===== config.mk =====
export PLATFORM = ihp-sg13g2
export DESIGN_NAME = pmod_shift_out
export DESIGN_NICKNAME = d
export VERILOG_FILES = /design/src/rtl/pmod_shift_out.sv
export SDC_FILE = /design/constraint.sdc
export NUM_CORES = 1
export LEC_CHECK = 0
export BUFFER_PORTS_ARGS = -buffer_cell sg13g2_buf_2
export CAP_MARGIN = 20
export CORE_UTILIZATION = 45
export DETAILED_ROUTE_END_ITERATION = 12
export PLACE_DENSITY = 0.66
export SLEW_MARGIN = 25
export SYNTH_ARGS = -nofsm -noshare
export SYNTH_HDL_FRONTEND = slang
export SYNTH_SLANG_ARGS = --single-unit

===== constraint.sdc =====
create_clock -name clk_i -period 3.55 [get_ports clk_i]
set_input_delay 0.1775 -clock clk_i [delete_from_list [all_inputs] [get_ports clk_i]]
set_output_delay 0.1775 -clock clk_i [all_outputs]
set_load 0.02 [all_outputs]

===== src/rtl/pmod_shift_out.sv =====
// MSB-first serializer for a 74HC595-style shift register: serial clock, serial data, latch.
// Define PMOD_SHIFT_OUT_DOUBLE_BUF_EN to add a one-word holding buffer for gapless frames.
module pmod_shift_out #(
    parameter int width_p   = 8,
    parameter int clk_div_p = 6
) (
    input  logic               clk_i,
    input  logic               reset_n_async_i,
    input  logic               clear_i,
    input  logic               valid_i,
    input  logic [width_p-1:0] data_i,
    output logic               ready_o,
    output logic               sclk_o,
    output logic               sdo_o,
    output logic               latch_o,
    output logic               busy_o
);

    localparam int div_w_lp = $clog2(clk_div_p + 1);
    localparam int cnt_w_lp = $clog2(width_p + 1);
    localparam logic [div_w_lp-1:0] div_last_lp = div_w_lp'(clk_div_p - 1);
    localparam logic [cnt_w_lp-1:0] bit_last_lp = cnt_w_lp'(width_p - 1);

    typedef enum logic [1:0] {
        IDLE  = 2'd0,
        SHIFT = 2'd1,
        LATCH = 2'd2
    } state_e;

    state_e              state_q, state_d;
    logic [div_w_lp-1:0] div_q, div_d;
    logic [cnt_w_lp-1:0] bit_q, bit_d;
    logic [width_p-1:0]  shreg_q, shreg_d;
    logic [width_p-1:0]  shifted;
    logic                sclk_q, sclk_d;
    logic                sdo_q, sdo_d;
    logic                latch_q, latch_d;
    logic                busy_q, busy_d;
    logic                half_done;
    logic                accept;

    // Handshake: a word transfers on a rising clk_i edge where valid_i && ready_o && !clear_i;
    // ready_o never depends on valid_i, and data_i is ignored whenever no transfer happens.
`ifdef PMOD_SHIFT_OUT_DOUBLE_BUF_EN
    logic               buf_full_q, buf_full_d;
    logic [width_p-1:0] buf_q, buf_d;

    assign ready_o = !buf_full_q;
`else
    assign ready_o = (state_q == IDLE);
`endif

    assign accept    = valid_i && ready_o && !clear_i;
    assign half_done = (div_q == div_last_lp);
    assign shifted   = shreg_q << 1;

    always_comb begin
        state_d = state_q;
        div_d   = div_q;
        bit_d   = bit_q;
        shreg_d = shreg_q;
        sclk_d  = sclk_q;
        sdo_d   = sdo_q;
        latch_d = latch_q;
        busy_d  = busy_q;
`ifdef PMOD_SHIFT_OUT_DOUBLE_BUF_EN
        buf_full_d = buf_full_q;
        buf_d      = buf_q;
`endif
        if (clear_i) begin
            state_d = IDLE;
            div_d   = '0;
            bit_d   = '0;
            shreg_d = '0;
            sclk_d  = 1'b0;
            sdo_d   = 1'b0;
            latch_d = 1'b0;
            busy_d  = 1'b0;
`ifdef PMOD_SHIFT_OUT_DOUBLE_BUF_EN
            buf_full_d = 1'b0;
`endif
        end else begin
            unique case (state_q)
                IDLE: begin
                    if (accept) begin
                        state_d = SHIFT;
                        shreg_d = data_i;
                        sdo_d   = data_i[width_p-1];
                        div_d   = '0;
                        bit_d   = '0;
                        busy_d  = 1'b1;
                    end
                end
                SHIFT: begin
                    if (!half_done) begin
                        div_d = div_q + div_w_lp'(1);
                    end else begin
                        div_d = '0;
                        if (!sclk_q) begin
                            sclk_d = 1'b1;
                        end else begin
                            // Falling edge: the receiver has already sampled on the rise.
                            sclk_d = 1'b0;
                            if (bit_q == bit_last_lp) begin
                                state_d = LATCH;
                                sdo_d   = 1'b0;
                                latch_d = 1'b1;
                            end else begin
                                shreg_d = shifted;
                                sdo_d   = shifted[width_p-1];
                                bit_d   = bit_q + cnt_w_lp'(1);
                            end
                        end
                    end
                end
                LATCH: begin
                    if (!half_done) begin
                        div_d = div_q + div_w_lp'(1);
                    end else begin
                        div_d   = '0;
                        latch_d = 1'b0;
`ifdef PMOD_SHIFT_OUT_DOUBLE_BUF_EN
                        // A held word, or one arriving right now, starts with no idle gap.
                        if (buf_full_q) begin
                            state_d    = SHIFT;
                            shreg_d    = buf_q;
                            sdo_d      = buf_q[width_p-1];
                            bit_d      = '0;
                            buf_full_d = 1'b0;
                        end else if (accept) begin
                            state_d = SHIFT;
                            shreg_d = data_i;
                            sdo_d   = data_i[width_p-1];
                            bit_d   = '0;
                        end else begin
                            state_d = IDLE;
                            busy_d  = 1'b0;
                        end
`else
                        state_d = IDLE;
                        busy_d  = 1'b0;
`endif
                    end
                end
                default: begin
                    state_d = IDLE;
                end
            endcase
`ifdef PMOD_SHIFT_OUT_DOUBLE_BUF_EN
            if (accept && (state_q != IDLE) &&
                !((state_q == LATCH) && half_done && !buf_full_q)) begin
                buf_full_d = 1'b1;
                buf_d      = data_i;
            end
`endif
        end
    end

    always_ff @(posedge clk_i or negedge reset_n_async_i) begin
        if (!reset_n_async_i) begin
            state_q <= IDLE;
            div_q   <= '0;
            bit_q   <= '0;
            shreg_q <= '0;
            sclk_q  <= 1'b0;
            sdo_q   <= 1'b0;
            latch_q <= 1'b0;
            busy_q  <= 1'b0;
        end else begin
            state_q <= state_d;
            div_q   <= div_d;
            bit_q   <= bit_d;
            shreg_q <= shreg_d;
            sclk_q  <= sclk_d;
            sdo_q   <= sdo_d;
            latch_q <= latch_d;
            busy_q  <= busy_d;
        end
    end

`ifdef PMOD_SHIFT_OUT_DOUBLE_BUF_EN
    always_ff @(posedge clk_i or negedge reset_n_async_i) begin
        if (!reset_n_async_i) begin
            buf_full_q <= 1'b0;
            buf_q      <= '0;
        end else begin
            buf_full_q <= buf_full_d;
            buf_q      <= buf_d;
        end
    end
`endif

    assign sclk_o  = sclk_q;
    assign sdo_o   = sdo_q;
    assign latch_o = latch_q;
    assign busy_o  = busy_q;

endmodule

==> flow_summary.yaml, run 1 <==
clock_tree:
  clock_sinks: 20
  cts_buffers: 5
  cts_setup_buffers: 0
  cts_tree: "built"
  cts_hold_buf: 0
  clk_latency_ps: 200
  cts_max_level: 2
  ctsLongestPathBuffers: 2
  post_cts_resized: 0
  cts.clk_slew.worst_paths_ps: 60
  cts-root-buf: "buf_2"
die:
  core-area_sq_um: 4700
  initial_core_util_pct: 46.3
  die_x_um: 105
  die-height_um: 105
  die_area_sq_um: 10900
  taps: 0
  ios: 17
  num_rows: 18
sta:
  fin_crit_sh_pct: 39.9
  rsz0062_at_grt: "no"
  finalHoldViolCount: 0
  relSlewSlack_pct: 89.1
  max_freq_mhz: 706
  setup_viol: 0
  hold-worst-slack_ps: 155
  fin_crit_ps: 1420
  finClkSkew_ps: 7.58
  drv_fanout: 0
  tightest_slew_ps: 273
  postLayoutSetupSlackWorst_ps: 2130
  fin_tns_setup_ps: 0
  report.final.slew_viol_count: 0
layout:
  final_nets: 164
  mostFrequentLayoutCell: "buf_2"
  fillerInstances: 272
  area_delta_synth_final_pct: 6.74
  drive_above_1_share_pct: 25.3
  layout_common_cells: "buf_2, dfrbpq_1, buf_1"
  diodes: 0
power_and_ir_drop:
  leakage_nw: 159
  p_comb_share_pct: 10.4
  ir_drop_v: 0.00164
  swShare_pct: 17.6
  pwr-share-seq_pct: 72.6
  powerDensity_nw_per_um2: 190
  power_mw: 0.441
  p_clk_share_pct: 17.0
  switching_power_mw: 0.0776
  p_int_mw: 0.363
global_route:
  use_metal4_pct: 0
  grt_use_total_pct: 4.94
  gr-total-overflow: 0
  grt_max_degree: 9
  top_usage_layer: "Metal2"
  antenna_found_initial: 0
  grt_pass1_wl_um: 5850
  grt_pass1_vias: 1003
  use_metal3_pct: 7.85
  use_metal2_pct: 12.5
route:
  drcViolationCount: 0
  wl_metal3_um: 1670
  wire_per_inst_um: 24.1
  avgViaCountPerCell: 6.33
  metal2_length_um: 1870
  wl_um: 3610
  final_antenna_net_count: 0
  dr_total_vias: 949
  route.metal4.wl_um: 69
  drt_iter0_markers: 73
  firstDrtPassIters: 4
yosys:
  yosysTopAreaCellShare_pct: 45.0
  synth_cell_types: 30
  synthTopCellsByArea: "dfrbpq_1, mux2_1, nor3_2"
  synth_cells: 127
  synthFlopType: "dfrbpq_1"
  syn_avg_cell_area_sq_um: 17.2
  yosysWarnings: 1
  synth_fp_nets: 139
  yosysTopAreaCell: "dfrbpq_1"
  syn_area_sq_um: 2180
  ys_seq_elements: 20
  ys_seq_area_share_pct: 45.0
placement:
  gp_congestion: 0.468
  dp_slack_ps: 2180
  io_buffer_count: 16
  dp_hpwl_um: 2770
setup_path:
  path_class: "flip-flop to flip-flop"
  r2r-end: "shreg_q[1]$_DFFE_PN0P_"
  required_ps: 3630
  r2r_cells: 5
  crit_end: "shreg_q[1]$_DFFE_PN0P_"
  cp.arrival_ps: 1490
  worst-r2r-setup-slack_ps: 2130
  critPathLaunch: "div_q[0]$_DFFE_PN0P_"
  cp-end-kind: "flip-flop"
  r2r-start: "div_q[0]$_DFFE_PN0P_"
  cp_max_fo: 7
  worstSetupStartpointType: "flip-flop"
run_status:
  status: "completed"
worst_hold_path:
  hp-class: "input pin to flip-flop"
flow_run:
  cap_viol_max_count: 0
-- state kept, by name, summed over array words and instances (netlist names) --
name	count
sdo_o	1
div_q	3
latch_o	1
bit_q	4
shreg_q	7
state_q	2
busy_o	1
sclk_o	1
-- worst min path at each step --
stage,start,end,depth (start not counted)
5_1_grt,clear_i,shreg_q[1]$_DFFE_PN0P_,2
2_1_floorplan,reset_n_async_i,bit_q[0]$_DFFE_PN0P_,0
6_report,clear_i,shreg_q[1]$_DFFE_PN0P_,2
4_1_cts,data_i[0],shreg_q[0]$_DFFE_PN0P_,3
3_3_place_gp,shreg_q[3]$_DFFE_PN0P_,shreg_q[3]$_DFFE_PN0P_,2
3_5_place_dp,shreg_q[1]$_DFFE_PN0P_,shreg_q[1]$_DFFE_PN0P_,2
-- Yosys cell counts (all sizes together) (3+ instances only) --
| master | n |
|---|---|
| dfrbpq | 20 |
| a21oi | 16 |
| nor3 | 16 |
| nor2 | 9 |
| o21ai | 9 |
| buf | 8 |
| mux2 | 8 |
| nand3 | 8 |
| inv | 5 |
| and2 | 4 |
| nor2b | 4 |
| nand2 | 3 |
| nand2b | 3 |
-- per-layer routing --
layer / part of all wire [%] / up-vias
Metal5: 0 / -
Metal4: 1.9 / 0
Metal3: 46 / 12
Metal2: 52 / 429
Metal1: - / 508
-- logic make-up (layout without fill, tap and decap cells) --
| logic type | count (synthesis) | in the layout | synth area share, % |
|---|---|---|---|
| buffers and inverters | 13 | 36 | 6.58 |
| XOR/XNOR | 3 | 3 | 2.00 |
| AND/OR/NAND/NOR | 54 | 54 | 25.1 |
| AO/OA/AOI/OAI | 29 | 29 | 14.7 |
| flip-flops | 20 | 20 | 45.0 |
| multiplexers | 8 | 8 | 6.66 |
-- critical path: stages, from the launching register on --
cell,delay [ps]
dfrbpq_1,270
nand3b_1,290
nor3_2,220
a21o_1,310
a21oi_2,120
nor3_2,90
-- cell type report --
cell class                 count  area (sq um)  area share (%)
inverter                       5          27.2            1.17
clock buffer                   5          45.4            1.95
multi-input combinational     94          1060            45.4
timing repair buffer          26           218            9.36
sequential                    20           980            42.1
-- stage by stage --
step                      cell area (sq um)  cells  utilization, %
after floorplan                        2180    127               -
after global placement                 2280    145            48.5
after detailed placement               2280    145            48.5
after CTS                              2330    150            49.5
after global routing                   2330    150            49.5
final                                  2330    150            49.5
-- power by group through the flow --
stage | Clock (mW) | Combinational [mW] | Sequential [mW]
floorplan | 0 | 0.0330 | 0.325
global placement | 0 | 0.0452 | 0.325
CTS | 0.0784 | 0.0459 | 0.320
detailed placement | 0 | 0.0459 | 0.325
global route | 0.0879 | 0.0507 | 0.320
finish | 0.0752 | 0.0458 | 0.320
No activity file was read; power rests on OpenSTA's default activity.
==> inputs of run 2 (changes only) <==
- ABC_AREA: default -> 1
- PLACE_DENSITY: 0.66 -> 0.69
- clock period: 3.55 -> 1.25 ns (I/O delays scaled with it)
==> flow_summary.yaml, run 2 <==
layout:
  mostFrequentLayoutCell: "nand2_1"
  final_nets: 197
  largest_reg_flops: 7
  drive_above_1_share_pct: 17.5
  reg.largest.list: "shreg_q: 7 flops, bit_q: 4 flops, div_q: 3 flops"
  diodes: 0
  area_delta_synth_final_pct: 13.0
  regMostFlops: "shreg_q"
  layout_common_cells: "nand2_1, buf_2, dfrbpq_1"
yosys:
  synthTopCellsByArea: "dfrbpq_1, nand2_1, nand3_1"
  yosysMostFrequentCell: "nand2_1"
  syn_area_sq_um: 2050
  yosysTopAreaCell: "dfrbpq_1"
  yosysTopAreaCellShare_pct: 47.9
  yosys-top-cells-count: "nand2_1, dfrbpq_1, nand3_1"
  synth_fp_nets: 163
  ys_seq_elements: 20
  yosysWarnings: 1
  syn_avg_cell_area_sq_um: 13.6
  synth_cells: 151
  synthFlopType: "dfrbpq_1"
  ys_seq_area_share_pct: 47.9
  synth_cell_types: 22
setup_path:
  cp-end-kind: "flip-flop"
  crit_chain: "nand2_1 > nor3_2 > nor2_1 > nor3_2 > buf_1 > buf_1 > nand3_1 > nand2_1"
  worstSetupStartpointType: "flip-flop"
  cp_max_fo: 5
  critPathTopFamily: "simple AND/OR/NAND/NOR gates"
  slowest_stage: "dfrbpq_1"
  max_stage_delay_ps: 230
  required_ps: 1320
  crit_cells: 8
  cp.arrival_ps: 1230
  path_class: "flip-flop to flip-flop"
  r2r_cells: 8
  path_buf_inv: 2
sta:
  fin_crit_ps: 1150
  finalHoldViolCount: 0
  hold-worst-slack_ps: 69.7
  report.final.slew_viol_count: 0
  setup_viol: 0
  drv_fanout: 0
  fin_crit_sh_pct: 92.3
  tightest_slew_ps: 235
  relSlewSlack_pct: 90.6
  postLayoutSetupSlackWorst_ps: 96.0
  max_freq_mhz: 867
  finClkSkew_ps: 10.1
placement:
  dp_slack_ps: 92.1
  dp_hpwl_um: 2810
  io_buffer_count: 16
  gp_congestion: 0.484
flow_run:
  cap_viol_max_count: 0
global_route:
  grt_pass1_vias: 1027
  gr-total-overflow: 0
  grt_use_total_pct: 5.11
  grt_max_degree: 9
  antenna_found_initial: 0
  grt_pass1_wl_um: 5960
power_and_ir_drop:
  ir_drop_v: 0.00425
  leakage_nw: 128
  powerDensity_nw_per_um2: 938
  power_mw: 2.17
route:
  avgViaCountPerCell: 5.73
  final_antenna_net_count: 0
  firstDrtPassIters: 4
  drt_iter0_markers: 59
  drcViolationCount: 0
  dr_total_vias: 1048
  wl_um: 3600
  wire_per_inst_um: 19.7
clock_tree:
  ctsLongestPathBuffers: 2
  cts_buffers: 5
  cts-root-buf: "buf_2"
  clock_sinks: 20
  clk_latency_ps: 200
  cts.clk_slew.worst_paths_ps: 70
  cts_tree: "built"
  cts_max_level: 2
  cts_hold_buf: 0
die:
  die_area_sq_um: 10500
  die-height_um: 102
  num_rows: 17
  core-area_sq_um: 4290
  ios: 17
  taps: 0
  initial_core_util_pct: 47.7
  die_x_um: 102
run_status:
  status: "completed"
worst_hold_path:
  hp-class: "input pin to asynchronous set/reset pin"
run 2: changes by cell type after synthesis, sizes merged, moves of 8 or more:
cell   change
inv       +13
nand2     +45
nor3      -13
nand3     +10
mux2       -8
a21oi     -13
run 2: final timing paths:
check                                     start  slack (ps)                     end
min reg2reg                  busy_o$_DFFE_PN0P_         290      busy_o$_DFFE_PN0P_
min                             reset_n_async_i          70    bit_q[3]$_DFFE_PN0P_
max reg2reg                div_q[0]$_DFFE_PN0P_         100  shreg_q[3]$_DFFE_PN0P_
max                        div_q[0]$_DFFE_PN0P_         100  shreg_q[3]$_DFFE_PN0P_
min in group clk_i                      valid_i          80      busy_o$_DFFE_PN0P_
max in group asynchronous       reset_n_async_i         870  state_q[1]$_DFFE_PN0P_
run 2: final cells by class:
| class | instances | area, sq um |
|---|---|---|
| inverters | 18 | 107 |
| repair buffers | 30 | 252 |
| multi-input cells | 110 | 929 |
| clock buffers | 5 | 45.4 |
| flip-flops and latches | 20 | 980 |
| fillers | 271 | 1970 |
run 2: cells by family after synthesis:
logic type | count (synthesis) | share of synthesized area [%]
XOR/XNOR | 2 | 1.42
buffers and inverters | 21 | 6.74
AO/OA/AOI/OAI | 18 | 8.07
flip-flops | 20 | 47.9
AND/OR/NAND/NOR | 90 | 35.9
run 2: per-layer routing:
layer | routed length [um] | share of wire (%) | vias to the layer above | global-route usage (%)
Metal5 | 0 | 0 | - | 0
Metal1 | - | - | 562 | -
Metal4 | 108 | 3.0 | 0 | 0
Metal3 | 1500 | 42 | 21 | 7.50
Metal2 | 2000 | 55 | 465 | 13.8
run 2: power breakdown:
group	switching [mW]	internal, mW
Sequential	0.107	1.17
Combinational	0.414	0.264
Clock	0.132	0.0797
run 2: worst reg2reg max path, delay by kind of cell, from the launching register on:
family / cells / stage delay [ps]
buf+inv: 2 / 250
flops: 1 / 230
simple gates: 6 / 560
run 2: stage by stage:
step / TNS (ps) / instance area [sq um] / utilization [%] / std cells
detailed placement: 0 / 2240 / 52.2 / 174
global route: -1.57 / 2310 / 54.0 / 183
finish: 0 / 2310 / 54.0 / 183
global placement: 0 / 2240 / 52.2 / 174
floorplan: 0 / 2050 / - / 151
CTS: 0 / 2280 / 53.2 / 179
run 2: timing repair:
action	CTS	global route
setup buffers	0	4
resized for setup	0	1
endpoints found under the setup margin	0	5
==> inputs of run 3 (changes only) <==
- CORE_UTILIZATION: 45 -> 51
- PLACE_DENSITY: 0.69 -> 0.76
==> flow_summary.yaml, run 3 (same netlist as run 2, synthesis figures left out) <==
clock_tree:
  clk_latency_ps: 200
  cts_tree: "built"
  cts-root-buf: "buf_2"
  cts_buffers: 5
  ctsLongestPathBuffers: 2
  cts_hold_buf: 0
  cts_max_level: 2
  cts.clk_slew.worst_paths_ps: 70
  clock_sinks: 20
layout:
  final_area_sq_um: 2320
  instances_no_fill: 181
  layout_common_cells: "nand2_1, buf_2, dfrbpq_1"
  regMostFlops: "shreg_q"
  final_nets: 195
  mostFrequentLayoutCell: "nand2_1"
  largest_reg_flops: 7
  drive_above_1_share_pct: 18.2
  reg.largest.list: "shreg_q: 7 flops, bit_q: 4 flops, div_q: 3 flops"
  diodes: 0
  area_delta_synth_final_pct: 13.2
  final_core_util_pct: 60.9
route:
  drt_iter0_markers: 73
  firstDrtPassIters: 4
  wire_per_inst_um: 20.2
  avgViaCountPerCell: 5.86
  wl_um: 3650
  final_antenna_net_count: 0
  drcViolationCount: 0
  dr_total_vias: 1060
global_route:
  gr-total-overflow: 0
  antenna_found_initial: 0
  grt_use_total_pct: 5.98
  grt_max_degree: 9
  grt_pass1_wl_um: 6170
  grt_pass1_vias: 1085
power_and_ir_drop:
  powerDensity_nw_per_um2: 947
  pwr-share-seq_pct: 58.4
  p_comb_share_pct: 32.0
  ir_drop_v: 0.0228
  p_int_mw: 1.53
  leakage_nw: 100
  p_clk_share_pct: 9.7
  switching_power_mw: 0.660
  swShare_pct: 30.1
sta:
  max_freq_mhz: 876
  fin_crit_ps: 1140
  tightest_slew_ps: 246
  setup_viol: 0
  finalHoldViolCount: 0
  report.final.slew_viol_count: 0
  relSlewSlack_pct: 90.2
  postLayoutSetupSlackWorst_ps: 108
  fin_crit_sh_pct: 91.3
  drv_fanout: 0
  finClkSkew_ps: 11.9
  hold-worst-slack_ps: 70.3
die:
  die-height_um: 98.4
  core-area_sq_um: 3800
  initial_core_util_pct: 53.8
  ios: 17
  taps: 0
  die_x_um: 98.4
  die_area_sq_um: 9670
  num_rows: 16
placement:
  gp_congestion: 0.495
  io_buffer_count: 16
  dp_slack_ps: 52.9
  dp_hpwl_um: 2950
  dpl.cell_count: 172
  place_area_sq_um: 2240
setup_path:
  required_ps: 1330
  cp_max_fo: 8
  worstSetupStartpointType: "flip-flop"
  cp.arrival_ps: 1220
  path_class: "flip-flop to flip-flop"
  cp-end-kind: "flip-flop"
flow_run:
  cap_viol_max_count: 0
run_status:
  status: "completed"
worst_hold_path:
  hp-class: "input pin to asynchronous set/reset pin"
## run 3: cell type report
cell class                 instances  area (sq um)
sequential                        20           980
clock buffer                       5          45.4
inverter                          18           107
multi-input combinational        110           933
fill                             219          1490
timing repair buffer              28           252
## run 3: metrics by stage
step / total power [mW] / TNS [ps]
after global routing: 2.33 / -6.28
after floorplan: 1.73 / 0
final: 2.19 / 0
after global placement: 1.93 / 0
after detailed placement: 1.96 / 0
after CTS: 2.17 / 0
## run 3: repair_timing
action	4_1_cts	5_1_grt
endpoints found under the setup margin	0	8
setup buffers	0	4
resized for setup	0	2
## run 3: final timing paths
path / from / to / slack, ps / depth (start not counted)
max in group asynchronous: reset_n_async_i / state_q[0]$_DFFE_PN0P_ / 870 / 2
worst min-delay path: reset_n_async_i / bit_q[0]$_DFFE_PN0P_ / 70 / 1
worst min register to register: bit_q[3]$_DFFE_PN0P_ / bit_q[3]$_DFFE_PN0P_ / 290 / 2
min in group clk_i: valid_i / busy_o$_DFFE_PN0P_ / 80 / 3
worst max-delay path: state_q[1]$_DFFE_PN0P_ / shreg_q[4]$_DFFE_PN0P_ / 110 / 9
worst max register to register: state_q[1]$_DFFE_PN0P_ / shreg_q[4]$_DFFE_PN0P_ / 110 / 9
## run 3: metal layers
metal   routed length, um  track usage [%]  vias up
Metal3               1520             9.01       37
Metal5                  0                0        -
Metal4                170            0.467        0
Metal1                  -                -      558
Metal2               1960             15.3      465
## run 3: power by group through the flow
stage          Clock [mW]  Sequential (mW)  Combinational (mW)
2_1_floorplan           0             1.29               0.435
3_3_place_gp            0             1.28               0.646
3_5_place_dp            0             1.30               0.667
4_1_cts             0.218             1.28               0.669
5_1_grt             0.242             1.30               0.789
6_report            0.212             1.28               0.701
## run 3: critical path: stages (launching register included)
cell and delay [ps]:
dfrbpq_1 210, inv_2 60, nand2_2 90, nor2_2 130, buf_2 150, nand2_1 110, nand2_2 90, buf_8 90
nand2_1 50, nand2_1 30
